$ cat src/rtl/pipe_ctrl_pkg.sv
// Shared definitions for the pipeline control scheduler: control bundle
// layout, result-source and forward-select encodings.
package pipe_ctrl_pkg;

  localparam int CTRL_W = 10;

  // Decoded control bundle. Field order fixes the bit offsets (MSB first):
  // [9] reg_write, [8] alu_src, [7] mem_write, [6:5] result_src,
  // [4] branch, [3] jump, [2:1] alu_op, [0] spare.
  typedef struct packed {
    logic       reg_write;
    logic       alu_src;
    logic       mem_write;
    logic [1:0] result_src;
    logic       branch;
    logic       jump;
    logic [1:0] alu_op;
    logic       spare;
  } ctrl_t;

  typedef enum logic [1:0] {
    RES_ALU = 2'b00,
    RES_MEM = 2'b01,
    RES_PC4 = 2'b10
  } res_src_e;

  typedef enum logic [1:0] {
    FWD_RF  = 2'b00,
    FWD_WB  = 2'b01,
    FWD_MEM = 2'b10
  } fwd_e;

endpackage

$ cat src/rtl/pipe_ctrl_sched_if.sv
// Decode-side inputs and hazard/pipeline-register outputs of the scheduler.
interface pipe_ctrl_sched_if;
  import pipe_ctrl_pkg::*;

  ctrl_t      ctrl_d;
  logic [4:0] Rs1D;
  logic [4:0] Rs2D;
  logic [4:0] RdD;
  logic       PCSrcE;
  logic       dmem_ready;

  logic       StallF;
  logic       StallD;
  logic       FlushD;
  logic       FlushE;
  logic [1:0] ForwardAE;
  logic [1:0] ForwardBE;
  ctrl_t      ctrl_e;
  logic [4:0] Rs1E;
  logic [4:0] Rs2E;
  logic [4:0] RdE;
  ctrl_t      ctrl_m;
  logic [4:0] RdM;
  logic       RegWriteW;
  logic [1:0] ResultSrcW;
  logic [4:0] RdW;
  logic       mem_err;

  modport master (
    output ctrl_d, Rs1D, Rs2D, RdD, PCSrcE, dmem_ready,
    input  StallF, StallD, FlushD, FlushE, ForwardAE, ForwardBE,
           ctrl_e, Rs1E, Rs2E, RdE, ctrl_m, RdM,
           RegWriteW, ResultSrcW, RdW, mem_err
  );

  modport slave (
    input  ctrl_d, Rs1D, Rs2D, RdD, PCSrcE, dmem_ready,
    output StallF, StallD, FlushD, FlushE, ForwardAE, ForwardBE,
           ctrl_e, Rs1E, Rs2E, RdE, ctrl_m, RdM,
           RegWriteW, ResultSrcW, RdW, mem_err
  );
endinterface

$ cat src/rtl/fwd_sel.sv
// Forward select for one E-stage source operand; MEM stage wins over WB.
module fwd_sel
  import pipe_ctrl_pkg::*;
(
  input  logic [4:0] i_rs,
  input  logic       i_v_m,
  input  logic       i_regwrite_m,
  input  logic [4:0] i_rd_m,
  input  logic       i_v_w,
  input  logic       i_regwrite_w,
  input  logic [4:0] i_rd_w,
  output logic [1:0] o_fwd
);

  // x0 is hardwired zero, so a write to it never forwards
  always_comb begin
    o_fwd = FWD_RF;
    if (i_v_m && i_regwrite_m && (i_rd_m != 5'd0) && (i_rd_m == i_rs))
      o_fwd = FWD_MEM;
    else if (i_v_w && i_regwrite_w && (i_rd_w != 5'd0) && (i_rd_w == i_rs))
      o_fwd = FWD_WB;
  end

endmodule

$ cat src/rtl/pipe_ctrl_sched.sv
// Pipeline control scheduler for the 5-stage RV32I core: carries the decoded
// control bundle through ID/EX, EX/MEM and MEM/WB, detects load-use and
// data-memory wait hazards, and produces stall/flush/forward controls.
module pipe_ctrl_sched
  import pipe_ctrl_pkg::*;
#(
  parameter int MEM_TIMEOUT = 16
) (
  input logic              clk,
  input logic              rst,
  pipe_ctrl_sched_if.slave bus
);

  ctrl_t      r_ctrl_e;
  logic [4:0] r_rs1_e;
  logic [4:0] r_rs2_e;
  logic [4:0] r_rd_e;
  logic       r_v_e;
  ctrl_t      r_ctrl_m;
  logic [4:0] r_rd_m;
  logic       r_v_m;
  logic       r_regwrite_w;
  logic [1:0] r_ressrc_w;
  logic [4:0] r_rd_w;
  logic       r_v_w;
  logic [7:0] r_wait_cnt;

  logic w_mem_acc;
  logic w_timeout;
  logic w_mem_wait;
  logic w_mem_err;
  logic w_lw_hazard;
  logic w_flush_e;

  assign w_mem_acc  = r_v_m && (r_ctrl_m.mem_write || (r_ctrl_m.result_src == RES_MEM));
  assign w_timeout  = (r_wait_cnt == 8'(MEM_TIMEOUT - 1));
  assign w_mem_wait = w_mem_acc && !bus.dmem_ready && !w_timeout;
  assign w_mem_err  = w_mem_acc && !bus.dmem_ready && w_timeout;

  // A taken branch/jump in E flushes D anyway, so the load-use stall is
  // dropped to let the PC take the target.
  assign w_lw_hazard = r_v_e && (r_ctrl_e.result_src == RES_MEM) && (r_rd_e != 5'd0) &&
                       ((r_rd_e == bus.Rs1D) || (r_rd_e == bus.Rs2D)) && !bus.PCSrcE;
  assign w_flush_e   = (w_lw_hazard || bus.PCSrcE) && !w_mem_wait;

  // Flushes are gated by rst so every output reads 0 while reset is held,
  // even if PCSrcE is driven high.
  assign bus.StallF     = w_lw_hazard || w_mem_wait;
  assign bus.StallD     = w_lw_hazard || w_mem_wait;
  assign bus.FlushD     = rst && bus.PCSrcE && !w_mem_wait;
  assign bus.FlushE     = rst && w_flush_e;
  assign bus.mem_err    = w_mem_err;
  assign bus.ctrl_e     = r_ctrl_e;
  assign bus.Rs1E       = r_rs1_e;
  assign bus.Rs2E       = r_rs2_e;
  assign bus.RdE        = r_rd_e;
  assign bus.ctrl_m     = r_ctrl_m;
  assign bus.RdM        = r_rd_m;
  assign bus.RegWriteW  = r_regwrite_w;
  assign bus.ResultSrcW = r_ressrc_w;
  assign bus.RdW        = r_rd_w;

  // ID/EX and EX/MEM advance together; both freeze while MEM waits on memory
  always_ff @(posedge clk or negedge rst) begin
    if (!rst) begin
      r_ctrl_e <= '0;
      r_rs1_e  <= '0;
      r_rs2_e  <= '0;
      r_rd_e   <= '0;
      r_v_e    <= 1'b0;
      r_ctrl_m <= '0;
      r_rd_m   <= '0;
      r_v_m    <= 1'b0;
    end else if (!w_mem_wait) begin
      if (w_flush_e) begin
        r_ctrl_e <= '0;
        r_rs1_e  <= '0;
        r_rs2_e  <= '0;
        r_rd_e   <= '0;
        r_v_e    <= 1'b0;
      end else begin
        r_ctrl_e <= bus.ctrl_d;
        r_rs1_e  <= bus.Rs1D;
        r_rs2_e  <= bus.Rs2D;
        r_rd_e   <= bus.RdD;
        r_v_e    <= 1'b1;
      end
      r_ctrl_m <= r_ctrl_e;
      r_rd_m   <= r_rd_e;
      r_v_m    <= r_v_e;
    end
  end

  // MEM/WB takes a bubble during a wait; a timed-out access retires without writing
  always_ff @(posedge clk or negedge rst) begin
    if (!rst) begin
      r_regwrite_w <= 1'b0;
      r_ressrc_w   <= '0;
      r_rd_w       <= '0;
      r_v_w        <= 1'b0;
    end else if (w_mem_wait) begin
      r_regwrite_w <= 1'b0;
      r_ressrc_w   <= '0;
      r_rd_w       <= '0;
      r_v_w        <= 1'b0;
    end else begin
      r_regwrite_w <= r_v_m && r_ctrl_m.reg_write && !w_mem_err;
      r_ressrc_w   <= r_ctrl_m.result_src;
      r_rd_w       <= r_rd_m;
      r_v_w        <= r_v_m;
    end
  end

  // Counts consecutive wait cycles; any non-waiting cycle means the access left M or completed
  always_ff @(posedge clk or negedge rst) begin
    if (!rst)
      r_wait_cnt <= '0;
    else if (w_mem_wait)
      r_wait_cnt <= r_wait_cnt + 8'd1;
    else
      r_wait_cnt <= '0;
  end

  fwd_sel u_fwd_a (
    .i_rs         (r_rs1_e),
    .i_v_m        (r_v_m),
    .i_regwrite_m (r_ctrl_m.reg_write),
    .i_rd_m       (r_rd_m),
    .i_v_w        (r_v_w),
    .i_regwrite_w (r_regwrite_w),
    .i_rd_w       (r_rd_w),
    .o_fwd        (bus.ForwardAE)
  );

  fwd_sel u_fwd_b (
    .i_rs         (r_rs2_e),
    .i_v_m        (r_v_m),
    .i_regwrite_m (r_ctrl_m.reg_write),
    .i_rd_m       (r_rd_m),
    .i_v_w        (r_v_w),
    .i_regwrite_w (r_regwrite_w),
    .i_rd_w       (r_rd_w),
    .o_fwd        (bus.ForwardBE)
  );

endmodule

$ cat src/flat_wrapper.sv
// flat-port wrapper written by rule: the top's interface ports become plain ports
module pipe_ctrl_sched_flat import pipe_ctrl_pkg::*;
#(
  parameter int MEM_TIMEOUT = 16
)
  (clk, rst, bus_ctrl_d, bus_Rs1D, bus_Rs2D, bus_RdD, bus_PCSrcE, bus_dmem_ready, bus_StallF, bus_StallD, bus_FlushD, bus_FlushE, bus_ForwardAE, bus_ForwardBE, bus_ctrl_e, bus_Rs1E, bus_Rs2E, bus_RdE, bus_ctrl_m, bus_RdM, bus_RegWriteW, bus_ResultSrcW, bus_RdW, bus_mem_err);
  pipe_ctrl_sched_if bus_i ();
  input logic clk;
  input logic rst;
  input wire logic [$bits(bus_i.ctrl_d)-1:0] bus_ctrl_d;
  input wire logic [$bits(bus_i.Rs1D)-1:0] bus_Rs1D;
  input wire logic [$bits(bus_i.Rs2D)-1:0] bus_Rs2D;
  input wire logic [$bits(bus_i.RdD)-1:0] bus_RdD;
  input wire logic [$bits(bus_i.PCSrcE)-1:0] bus_PCSrcE;
  input wire logic [$bits(bus_i.dmem_ready)-1:0] bus_dmem_ready;
  output wire logic [$bits(bus_i.StallF)-1:0] bus_StallF;
  output wire logic [$bits(bus_i.StallD)-1:0] bus_StallD;
  output wire logic [$bits(bus_i.FlushD)-1:0] bus_FlushD;
  output wire logic [$bits(bus_i.FlushE)-1:0] bus_FlushE;
  output wire logic [$bits(bus_i.ForwardAE)-1:0] bus_ForwardAE;
  output wire logic [$bits(bus_i.ForwardBE)-1:0] bus_ForwardBE;
  output wire logic [$bits(bus_i.ctrl_e)-1:0] bus_ctrl_e;
  output wire logic [$bits(bus_i.Rs1E)-1:0] bus_Rs1E;
  output wire logic [$bits(bus_i.Rs2E)-1:0] bus_Rs2E;
  output wire logic [$bits(bus_i.RdE)-1:0] bus_RdE;
  output wire logic [$bits(bus_i.ctrl_m)-1:0] bus_ctrl_m;
  output wire logic [$bits(bus_i.RdM)-1:0] bus_RdM;
  output wire logic [$bits(bus_i.RegWriteW)-1:0] bus_RegWriteW;
  output wire logic [$bits(bus_i.ResultSrcW)-1:0] bus_ResultSrcW;
  output wire logic [$bits(bus_i.RdW)-1:0] bus_RdW;
  output wire logic [$bits(bus_i.mem_err)-1:0] bus_mem_err;
  assign bus_i.ctrl_d = bus_ctrl_d;
  assign bus_i.Rs1D = bus_Rs1D;
  assign bus_i.Rs2D = bus_Rs2D;
  assign bus_i.RdD = bus_RdD;
  assign bus_i.PCSrcE = bus_PCSrcE;
  assign bus_i.dmem_ready = bus_dmem_ready;
  assign bus_StallF = bus_i.StallF;
  assign bus_StallD = bus_i.StallD;
  assign bus_FlushD = bus_i.FlushD;
  assign bus_FlushE = bus_i.FlushE;
  assign bus_ForwardAE = bus_i.ForwardAE;
  assign bus_ForwardBE = bus_i.ForwardBE;
  assign bus_ctrl_e = bus_i.ctrl_e;
  assign bus_Rs1E = bus_i.Rs1E;
  assign bus_Rs2E = bus_i.Rs2E;
  assign bus_RdE = bus_i.RdE;
  assign bus_ctrl_m = bus_i.ctrl_m;
  assign bus_RdM = bus_i.RdM;
  assign bus_RegWriteW = bus_i.RegWriteW;
  assign bus_ResultSrcW = bus_i.ResultSrcW;
  assign bus_RdW = bus_i.RdW;
  assign bus_mem_err = bus_i.mem_err;
  pipe_ctrl_sched #(.MEM_TIMEOUT(MEM_TIMEOUT)) u_core (.clk(clk), .rst(rst), .bus(bus_i));
endmodule
$ cat config.mk
export PLATFORM = ihp-sg13g2
export DESIGN_NAME = pipe_ctrl_sched_flat
export DESIGN_NICKNAME = d
export VERILOG_FILES = /design/src/rtl/pipe_ctrl_pkg.sv /design/src/rtl/pipe_ctrl_sched_if.sv /design/src/rtl/fwd_sel.sv /design/src/rtl/pipe_ctrl_sched.sv /design/src/flat_wrapper.sv
export SDC_FILE = /design/constraint.sdc
export NUM_CORES = 1
export LEC_CHECK = 0
export ABC_AREA = 1
export BUFFER_PORTS_ARGS = -buffer_cell sg13g2_buf_2
export CAP_MARGIN = 20
export CORE_UTILIZATION = 45
export DETAILED_ROUTE_END_ITERATION = 16
export PLACE_DENSITY = 0.71
export REMOVE_ABC_BUFFERS = 1
export SLEW_MARGIN = 40
export SYNTH_ARGS = -nofsm -noshare
export SYNTH_HDL_FRONTEND = slang
export SYNTH_SLANG_ARGS = --single-unit
$ cat constraint.sdc
create_clock -name clk -period 1.9 [get_ports clk]
set_clock_uncertainty 0.15 [all_clocks]
set_input_delay 0.38 -clock clk [delete_from_list [all_inputs] [get_ports clk]]
set_output_delay 0.38 -clock clk [all_outputs]
set_load 0.02 [all_outputs]
==> metrics.md, run 1 <==
| Metric | Value |
|---|---|
| Area of the multi-input gates | 1990 um2 |
| Post-synthesis sequential area ratio | 0.564 |
| Worst Hold Slack | 0.0663 ns |
| Crit path required time | 1.37 ns |
| Mux contribution to synthesized area | 0.0248 |
| Initial antenna violation count | 0 |
| Slowest stage delay, CP | 0.20 ns |
| FF+latch area | 2900 um2 |
| Lkg Pwr | 309 nW |
| Avg WL per Cell | 25.6 um |
| Reg2reg end | u_core.bus.Rs1E[0] |
| Share of cells above drive strength 1 | 0.285 |
| First-pass GRT wire length | 16500 um |
| Failing checks | fanout limit |
| CP Launch Type | flip-flop |
| Max-Cap Viols | 0 |
| Worst setup path end | bus_FlushD |
| Final-report max-slew violation count | 0 |
| Crit Path Class | flip-flop to output pin |
| Sw Ratio | 0.200 |
| # rows | 27 |
| Vias post-DR | 2442 |
| DRT iter0 DRCs | 151 |
| TAP cells | 0 |
| Total GRT Usage | 0.0753 |
| CTS root buf | buf_4 |
| Grt ovf | 0 |
| Fin. Hold Viols | 0 |
| Post-synthesis compound-gate area fraction | 0.0213 |
| # fillers | 595 |
| Metal3 WL | 4820 um |
| Die width | 142 um |
| Max Root-Sink Buffers | 2 |
| Crit path capture type | output pin |
| Simple-gate share of the synthesized area | 0.255 |
| Critical path cell sequence | nand2_2 > nor2b_2 > nand2_2 > inv_2 > nand3b_1 > nand2_2 > buf_2 > and3_1 > buf_8 |
| IO Pins | 86 |
| FF+latch count, synth | 59 |
| Worst R2R Path Depth | 12 |
| Worst reg2reg setup slack | 0.17 ns |
| Hold Path Stages | 2 |
| Pin count of the biggest net entering global routing | 17 |
| Most frequent CP cell | nand2_2 |
| Port Buffer Count | 85 |
| Ant diodes | 0 |
| DR pass1 iterations | 4 |
| DRC viols | 0 |
| Final Cycle Share | 0.957 |
| Fin crit period | 1.82 ns |
| Avg Cell Area, Syn | 17.5 um2 |
| Die Y | 142 um |
| Final setup vio count | 0 |
| CTS tree | done |
| Crit-path max FO | 3 |
| Part of the power in registers | 0.575 |
| Clock-pin slew reported for the worst setup and hold paths after clock tree synthesis | 0.03 ns |
| PnR Total Power | 0.00332 W |
| Syn-to-layout area delta | 26.6% |
| CP bufs+invs | 3 |
| Slew headroom | 0.911 |
| Ratio of total power to cell area | 512 nW/um2 |
| R2R Path Start | u_core.r_wait_cnt[0] |
| Antenna viol nets, final | 0 |
| Largest family of logic cells by synthesized area | simple AND/OR/NAND/NOR gates |
| Metal2 Routed Length | 5690 um |
| Gpl congestion | 0.535 |
| Arr. time, crit path | 1.29 ns |
| Number of buffers created by CTS | 17 |
| Worst-skew pair later-pin latency | 0.33 ns |
| Slew @ Worst Pin | 0.223 ns |
| XOR/XNOR Fraction of Synth Area | 0.0850 |
| Initial Utilization | 0.473 |
| Power share of the combinational group | 0.128 |
| Crit path from | u_core.r_wait_cnt[0] |
| Yosys cell types | 27 |
| Final nets | 451 |
| Die area | 20100 um2 |
| Worst path depth | 9 |
| Achievable Freq | 0.550 GHz |
| Clock power frac | 0.297 |
| Max-fanout violation count | 1 |
| Core Box Area | 10800 um2 |
| HP Class | input pin to flip-flop |
| H-tree depth | 4 |
| Cells after Synth | 293 |
| Mapped Area | 5120 um2 |
| Max rail drop VDD | 4.68 mV |
| Sink Count | 59 |
| WL Metal4 | 369 um |
| Status | finished, violations left |
| Final wirelength | 10900 um |
| Pint | 0.00266 W |
| Yosys warning count | 1 |
| Number of global-route vias before repair | 2475 |
| Post-detailed-route via-to-cell ratio | 5.75 |
| NetSw | 0.000663 W |
| CP delay by family, top | simple AND/OR/NAND/NOR gates |
| Dpl hpwl | 8440 um |
| CP max-delay cell | dfrbpq_2 |
-- layer usage --
metal,vias to the layer above,GRT usage,share of wire
Metal4,2,0,0.034
Metal3,57,0.117,0.44
Metal5,-,0,0.00055
Metal1,1281,-,-
Metal2,1102,0.193,0.52
-- worst min path at each step --
stage                           endpoint  slack [ns]                  from
finish                      u_core.r_v_e        0.07            bus_PCSrcE
global route                u_core.r_v_e        0.03            bus_PCSrcE
CTS                         u_core.r_v_e        0.05            bus_PCSrcE
detailed placement  u_core.r_wait_cnt[0]        0.13  u_core.r_wait_cnt[0]
global placement    u_core.r_wait_cnt[0]        0.12  u_core.r_wait_cnt[0]
floorplan           u_core.r_wait_cnt[0]        0.11  u_core.r_wait_cnt[0]
-- cells in the mapped netlist --
library cell / n / share of area
nor2b_1: 2 / 0.0035
nand3_1: 5 / 0.0089
nand3b_1: 1 / 0.0025
nand2b_1: 1 / 0.0018
xnor2_1: 21 / 0.060
buf_8: 2 / 0.0092
nor2b_2: 1 / 0.0025
and2_1: 1 / 0.0018
buf_2: 5 / 0.0089
nand4_1: 28 / 0.060
and3_1: 1 / 0.0025
mux2_1: 7 / 0.025
nor2_1: 23 / 0.033
nor3_2: 1 / 0.0032
dfrbpq_1: 59 / 0.56
buf_4: 2 / 0.0057
o21ai_1: 9 / 0.016
xor2_1: 9 / 0.026
inv_2: 1 / 0.0014
a21oi_1: 3 / 0.0053
or2_1: 1 / 0.0018
buf_1: 6 / 0.0085
inv_1: 15 / 0.016
nand2_2: 3 / 0.0064
nor4_1: 2 / 0.0043
nand2_1: 70 / 0.099
nor3_1: 14 / 0.025
-- through the flow --
step / worst slack [ns] / setup TNS [ns] / utilization / std cells / cell area, um2
detailed placement: 0.203 / 0 / 0.551 / 395 / 5960
global placement: 0.228 / 0 / 0.551 / 395 / 5960
global route: -0.0460 / -0.0758 / 0.599 / 425 / 6480
floorplan: -0.00503 / -0.0101 / - / 278 / 4960
CTS: 0.0210 / 0 / 0.591 / 419 / 6400
finish: 0.0816 / 0 / 0.599 / 425 / 6480
-- power by group through the flow --
stage	clock, W	combinational, W	sequential (W)
4_1_cts	0.00100	0.000426	0.00191
6_report	0.000987	0.000425	0.00191
2_1_floorplan	0	0.000173	0.00196
3_5_place_dp	0	0.000423	0.00192
5_1_grt	0.00106	0.000470	0.00192
3_3_place_gp	0	0.000415	0.00192
-- logic make-up (layout without fill, tap and decap cells) --
| kind of cell | count (synthesis) | count (layout) |
|---|---|---|
| buf+inv | 31 | 163 |
| flops | 59 | 59 |
| compound gates | 12 | 12 |
| simple gates | 154 | 154 |
| xor+xnor | 30 | 30 |
| mux | 7 | 7 |
-- flip-flops by register name, indices dropped and copies added (netlist names), 2 cells and up --
register	count
u_core.bus.RdE	5
u_core.bus.RdM	5
u_core.bus.RdW	5
u_core.bus.ResultSrcW	2
u_core.bus.Rs1E	5
u_core.bus.Rs2E	5
u_core.bus.ctrl_e	10
u_core.bus.ctrl_m	10
u_core.r_wait_cnt	8
-- placed cells by master (no fill, tap or decap), drive strengths merged --
cell type,count
xnor2,21
xor2,9
mux2,7
o21ai,9
nand2b,1
nand2,73
dfrbpq,59
inv,21
nor2b,3
nor2,23
a21oi,3
and2,1
or2,1
buf,142
nand4,28
and3,1
nand3,5
nand3b,1
nor3,15
nor4,2
-- cell type report --
cell class / instances / area share
clock buffers: 17 / 0.0605
clock inverters: 5 / 0.00420
inverters: 16 / 0.0140
multi-input cells: 203 / 0.307
flip-flops and latches: 59 / 0.448
repair buffers: 125 / 0.167
-- repair_timing --
action	CTS	global route
setup buffers	2	6
pin swaps	0	2
gates resized for setup	0	11
hold buffers	0	0
endpoints found under the setup margin	1	11
Note: power is estimated with default switching activity, not from simulation.
==> run 2, diff against run 1 <==
Settings changed: CORE_UTILIZATION 45 to 25, PLACE_DENSITY 0.71 to default.
==> metrics.md, run 2 (same netlist as run 1, synthesis figures left out) <==
| Metric | Value |
|---|---|
| CP Launch Type | flip-flop |
| Initial antenna violation count | 0 (unchanged) |
| Crit Path Class | flip-flop to output pin |
| Leading cell type in the layout, fill and taps excluded | buf_2 |
| Commonest cells after routing, fill and taps aside | 86 x buf_2, 67 x nand2_1, 54 x dfrbpq_1 |
| PnR Total Power | 0.00408 W (+23%) |
| Antenna viol nets, final | 0 (unchanged) |
| Share of cells above drive strength 1 | 0.280 (-0.00471) |
| Number of global-route vias before repair | 2584 (+4.4%) |
| TAP cells | 0 (unchanged) |
| Max rail drop VDD | 12.0 mV (+160%) |
| Core Box Area | 19900 um2 (+84%) |
| Power share of the combinational group | 0.105 (-0.023) |
| Max Root-Sink Buffers | 2 (unchanged) |
| Crit path required time | 1.37 ns (about the same) |
| Status | finished, violations left |
| First-pass GRT wire length | 18200 um (+11%) |
| Post-detailed-route via-to-cell ratio | 5.73 (-0.29%) |
| CTS tree | done |
| Avg WL per Cell | 28.4 um (+11%) |
| # fillers | 1316 (+120%) |
| Unrepaired setup endpoints after global routing | no |
| Die width | 178 um (+26%) |
| Dpl hpwl | 9740 um (+15%) |
| Die Y | 178 um (+26%) |
| IO Pins | 86 (unchanged) |
| DRT iter0 DRCs | 132 (-13%) |
| Pint | 0.00328 W (+23%) |
| Die area | 31700 um2 (+58%) |
| Port Buffer Count | 85 (unchanged) |
| Lkg Pwr | 858 nW (+180%) |
| Ant diodes | 0 (unchanged) |
| Slowest stage delay, CP | 0.19 ns (about the same) |
| Slew @ Worst Pin | 0.257 ns (+0.0341 ns) |
| Pin count of the biggest net entering global routing | 17 (unchanged) |
| CP bufs+invs | 2 (-1) |
| Slew headroom | 0.897 (-0.0136) |
| Vias post-DR | 2435 (-0.29%) |
| Ratio of total power to cell area | 597 nW/um2 (+17%) |
| Final-report max-slew violation count | 0 (unchanged) |
| Max-fanout violation count | 1 (unchanged) |
| CTS root buf | buf_8 |
| Part of the power in registers | 0.469 (-0.106) |
| H-tree depth | 4 (unchanged) |
| Clock power frac | 0.426 (+0.129) |
| Achievable Freq | 0.563 GHz (+2.4%) |
| NetSw | 0.000796 W (+20%) |
| Final wirelength | 12100 um (+11%) |
| Fin. Hold Viols | 0 (unchanged) |
| CP max-delay cell | dfrbpq_2 |
| Failing checks | fanout limit |
| Most frequent CP cell | nand2_2 |
| Hold bufs inserted after CTS | 0 (unchanged) |
| Worst-skew pair later-pin latency | 0.29 ns (-0.04 ns) |
| Sw Ratio | 0.195 (-0.00446) |
| Final setup vio count | 0 (unchanged) |
| Number of buffers created by CTS | 17 (unchanged) |
| HP Class | input pin to flip-flop |
| Crit path capture type | output pin |
| Grt ovf | 0 (unchanged) |
| Gpl congestion | 0.511 (-4.6%) |
| Critical path cell sequence | nand2_2 > nor2b_2 > nand2_2 > inv_2 > nand3b_1 > nand2_2 > nand2_2 > a21oi_2 > buf_2 |
| CP delay by family, top | simple AND/OR/NAND/NOR gates |
| # rows | 37 (+37%) |
| Crit-path max FO | 8 (+5) |
| Cell area after layout | 6820 um2 (+5.3%) |
| Dpl cell area | 5980 um2 (+0.21%) |
| Clock-pin slew reported for the worst setup and hold paths after clock tree synthesis | 0.03 ns (about the same) |
| Max-Cap Viols | 0 (unchanged) |
| Arr. time, crit path | 1.25 ns (-0.04 ns) |
| Total GRT Usage | 0.0532 (-0.0221) |
| Initial Utilization | 0.257 (-0.216) |
| Final Cycle Share | 0.934 (-0.0228) |
| Syn-to-layout area delta | 33.2% |
| Sink Count | 59 (unchanged) |
| Fin crit period | 1.78 ns (-0.0434 ns) |
| DRC viols | 0 (unchanged) |
| DR pass1 iterations | 4 (unchanged) |
| Final nets | 451 (unchanged) |
run 2: worst paths after layout:
check,from,endpoint,slack [ns],cells after the start
setup / recovery,u_core.r_wait_cnt[0],bus_FlushE,0.12,9
hold / removal,bus_PCSrcE,u_core.r_v_e,0.11,2
setup reg to reg,u_core.r_wait_cnt[0],u_core.bus.ctrl_e[5],0.22,11
hold reg to reg,u_core.r_wait_cnt[0],u_core.r_wait_cnt[0],0.12,1
max in group asynchronous,rst,u_core.bus.RdE[0],0.81,3
min in group asynchronous,rst,u_core.bus.RegWriteW,0.21,1
run 2: worst register-to-register path: stages, from the launching register on:
cell and delay, ns:
dfrbpq_2 0.19, nand2_2 0.06, nor2b_2 0.09, nand2_2 0.07, inv_2 0.04, nand3b_1 0.12, nand2_2 0.13, buf_1 0.17
buf_1 0.13, buf_1 0.19, nand4_1 0.16, nand2_1 0.05
run 2: final cells by class:
type                            instances  area, um2  share of cell area
Clock buffer                           17        749               0.110
Clock inverter                          5       27.2             0.00399
Timing Repair Buffer                  125       1060               0.156
Multi-Input combinational cell        203       1990               0.292
Sequential cell                        59       2900               0.425
Inverter                               16       90.7              0.0133
run 2: metal layers:
metal	vias up	track usage	wire length [um]
Metal5	-	0	0
Metal4	0	0	86
Metal3	29	0.0832	5470
Metal2	1124	0.135	6530
Metal1	1282	-	-
run 2: power groups by stage:
stage / Sequential, W / Clock, W / Combinational [W]
2_1_floorplan: 0.00196 / 0 / 0.000173
4_1_cts: 0.00191 / 0.00175 / 0.000432
6_report: 0.00191 / 0.00174 / 0.000429
3_3_place_gp: 0.00192 / 0 / 0.000427
5_1_grt: 0.00192 / 0.00181 / 0.000472
3_5_place_dp: 0.00192 / 0 / 0.000432
run 2: repair_timing:
item / 4_1_cts / 5_1_grt
resized for setup: 0 / 10
setup endpoints to repair: 0 / 11
setup buffers: 0 / 6
run 2: per-stage QoR:
stage | std cells | utilization | setup slack, ns | hold slack, ns | setup TNS (ns)
6_report | 425 | 0.342 | 0.125 | 0.106 | 0
3_3_place_gp | 397 | 0.300 | 0.156 | 0.118 | 0
4_1_cts | 419 | 0.339 | 0.00948 | 0.0933 | 0
3_5_place_dp | 397 | 0.300 | 0.153 | 0.131 | 0
2_1_floorplan | 278 | - | -0.00503 | 0.109 | -0.0101
5_1_grt | 425 | 0.342 | 0.000443 | 0.0864 | 0
==> run 3, diff against run 2 <==
Settings changed: BUFFER_PORTS_ARGS -buffer_cell sg13g2_buf_2 to -buffer_cell sg13g2_buf_1, CELL_PAD_IN_SITES_DETAIL_PLACEMENT from default to 2, CELL_PAD_IN_SITES_GLOBAL_PLACEMENT from default to 2, PLACE_DENSITY_LB_ADDON from default to 0.1.
==> metrics.md, run 3 (same netlist as run 1, synthesis figures left out) <==
| Metric | Value |
|---|---|
| Slowest stage delay, CP | 0.20 ns (about the same) |
| Most frequent CP cell | nand2_2 |
| Worst slack at placement | 0.133 ns (-0.0198 ns) |
| Syn-to-layout area delta | 30.3% |
| DRT iter0 DRCs | 76 (-42%) |
| Clock power frac | 0.429 (+0.003) |
| Max-fanout violation count | 1 (unchanged) |
| Leading cell type in the layout, fill and taps excluded | buf_1 |
| Hold Path Sink | u_core.bus.ctrl_e[7] |
| CP bufs+invs | 2 (unchanged) |
| Ant diodes | 0 (unchanged) |
| # rows | 37 (unchanged) |
| Worst R2R Path Depth | 13 (+2) |
| Die width | 178 um (unchanged) |
| Number of buffers created by CTS | 17 (unchanged) |
| Avg WL per Cell | 32.1 um (+13%) |
| Post-detailed-route via-to-cell ratio | 5.76 (+0.49%) |
| Setup TNS | 0 ns (unchanged) |
| Antenna viol nets, final | 0 (unchanged) |
| Fin crit period | 1.77 ns (-0.000598 ns) |
| Grt ovf | 0 (unchanged) |
| Lkg Pwr | 851 nW (-0.89%) |
| Achievable Freq | 0.564 GHz (about the same) |
| Slew headroom | 0.895 (-0.00274) |
| DRC viols | 0 (unchanged) |
| Pint | 0.00325 W (-0.82%) |
| Setup ws final | 0.126 ns (+0.000598 ns) |
| # fillers | 1396 (+6.1%) |
| Max rail drop VDD | 11.7 mV (-2.2%) |
| CP Launch Type | flip-flop |
| Final-report max-slew violation count | 0 (unchanged) |
| Hold_sp | bus_ctrl_d[7] |
| Commonest cells after routing, fill and taps aside | 119 x buf_1, 67 x nand2_1, 54 x dfrbpq_1 |
| Final setup vio count | 0 (unchanged) |
| CTS root buf | buf_8 |
| Crit-path max FO | 7 (-1) |
| Dpl hpwl | 10900 um (+11%) |
| Critical path cell sequence | nand2_2 > nor2b_2 > nand2_2 > inv_1 > nand3b_1 > nand2_2 > nand2_2 > buf_1 |
| Ratio of total power to cell area | 609 nW/um2 (+1.9%) |
| Core Box Area | 19900 um2 (unchanged) |
| NetSw | 0.000807 W (+1.4%) |
| Arr. time, crit path | 1.24 ns (about the same) |
| PnR Total Power | 0.00406 W (-0.39%) |
| Initial Utilization | 0.257 (unchanged) |
| Failing checks | fanout limit |
| Number of global-route vias before repair | 2747 (+6.3%) |
| IO Pins | 86 (unchanged) |
| Sink Count | 59 (unchanged) |
| Final wirelength | 13600 um (+13%) |
| Reg2reg end | u_core.bus.RdM[1] |
| Pin count of the biggest net entering global routing | 17 (unchanged) |
| Total GRT Usage | 0.0601 (+0.00690) |
| Worst-skew pair later-pin latency | 0.29 ns (about the same) |
| CP max-delay cell | dfrbpq_2 |
| Final Cycle Share | 0.934 (about the same) |
| Part of the power in registers | 0.471 (+0.002) |
| CP delay by family, top | simple AND/OR/NAND/NOR gates |
| Crit path required time | 1.37 ns (about the same) |
| Max-Cap Viols | 0 (unchanged) |
| HP Class | input pin to flip-flop |
| Unrepaired setup endpoints after global routing | yes |
| Die Y | 178 um (unchanged) |
| Gpl congestion | 0.529 (+3.6%) |
| Clock-pin slew reported for the worst setup and hold paths after clock tree synthesis | 0.03 ns (about the same) |
| Worst Hold Slack | 0.116 ns (+0.0108 ns) |
| Status | finished, violations left |
| DR pass1 iterations | 4 (unchanged) |
| Sw Ratio | 0.199 (+0.00352) |
| Metal3 WL | 6530 um (+19%) |
| First-pass GRT wire length | 20500 um (+13%) |
| CTS tree | done |
| Final nets | 451 (unchanged) |
| H-tree depth | 4 (unchanged) |
| Worst reg2reg setup slack | 0.19 ns (-0.03 ns) |
| Port Buffer Count | 85 (unchanged) |
| Max Root-Sink Buffers | 2 (unchanged) |
| Power share of the combinational group | 0.099 (-0.006) |
| Metal2 Routed Length | 7030 um (+7.7%) |
| Share of cells above drive strength 1 | 0.0871 (-0.193) |
| Vias post-DR | 2447 (+0.49%) |
| Initial antenna violation count | 0 (unchanged) |
| R2R Path Start | u_core.r_wait_cnt[0] |
| Crit path capture type | output pin |
| WL Metal4 | 61 um (-29%) |
| Crit Path Class | flip-flop to output pin |
| Hold Path Stages | 3 (+1) |
| Die area | 31700 um2 (unchanged) |
| Fin. Hold Viols | 0 (unchanged) |
| Top Layer Used | Metal4 |
| Slew @ Worst Pin | 0.264 ns (+0.00688 ns) |
| TAP cells | 0 (unchanged) |
run 3: cell count changes in the layout (fill, tap and decap cells not counted):
| cell | before | now |
|---|---|---|
| inv_1 | 19 | 20 |
| buf_1 | 39 | 119 |
| inv_2 | 2 | 1 |
| a21oi_2 | 1 | 0 |
| a21oi_1 | 2 | 3 |
| buf_2 | 86 | 6 |
run 3: how the worst max path moves through the flow:
stage                     cells after the start                  to  slack (ns)                  from
after floorplan                               5          bus_StallD      -0.005            bus_PCSrcE
after global placement                        7          bus_StallD        0.12            bus_PCSrcE
after detailed placement                     10  u_core.bus.Rs2E[4]        0.13           bus_Rs2D[3]
after CTS                                     9          bus_FlushE       0.007  u_core.r_wait_cnt[0]
after global routing                         11  u_core.bus.Rs2E[1]       -0.02  u_core.bus.ctrl_m[6]
final                                         8          bus_StallD        0.13  u_core.r_wait_cnt[0]
run 3: what timing repair did:
action                     in CTS  in global routing
setup buffers                   1                  3
gates resized for setup         1                 11
setup endpoints to repair       2                 10
hold buffers                    0                  0
run 3: power groups by stage:
stage / Sequential [W] / Clock (W) / Combinational (W)
CTS: 0.00192 / 0.00177 / 0.000415
detailed placement: 0.00193 / 0 / 0.000412
global placement: 0.00193 / 0 / 0.000407
finish: 0.00191 / 0.00174 / 0.000404
floorplan: 0.00196 / 0 / 0.000173
global route: 0.00193 / 0.00182 / 0.000456
run 3: area by class of cell:
| class | count | area (um2) | area share |
|---|---|---|---|
| clock buffer | 17 | 749 | 0.112 |
| clock inverter | 5 | 27.2 | 0.00408 |
| inverter | 16 | 88.9 | 0.0133 |
| multi-input combinational | 203 | 1990 | 0.298 |
| sequential | 59 | 2900 | 0.435 |
| timing repair buffer | 125 | 918 | 0.138 |
run 3: routing by layer:
metal | up-vias | track usage
Metal5 | - | 0
Metal4 | 0 | 0
Metal3 | 9 | 0.0995
Metal2 | 1159 | 0.145
Metal1 | 1279 | -
run 3: worst register-to-register path, stage by stage (launching register included):
cell and delay [ns]:
dfrbpq_2 0.20, nand2_2 0.06, nor2b_2 0.08, nand2_2 0.06, inv_1 0.06, nand3b_1 0.12, nand2_2 0.13, buf_1 0.10
buf_1 0.09, buf_1 0.12, buf_2 0.15, buf_2 0.14, nand2_1 0.06, o21ai_1 0.05
run 3: metrics by stage:
stage / area, um2 / cells / utilization
3_5_place_dp: 5840 / 399 / 0.293
6_report: 6670 / 425 / 0.335
5_1_grt: 6670 / 425 / 0.335
4_1_cts: 6630 / 422 / 0.332
3_3_place_gp: 5840 / 399 / 0.293
2_1_floorplan: 4960 / 278 / -
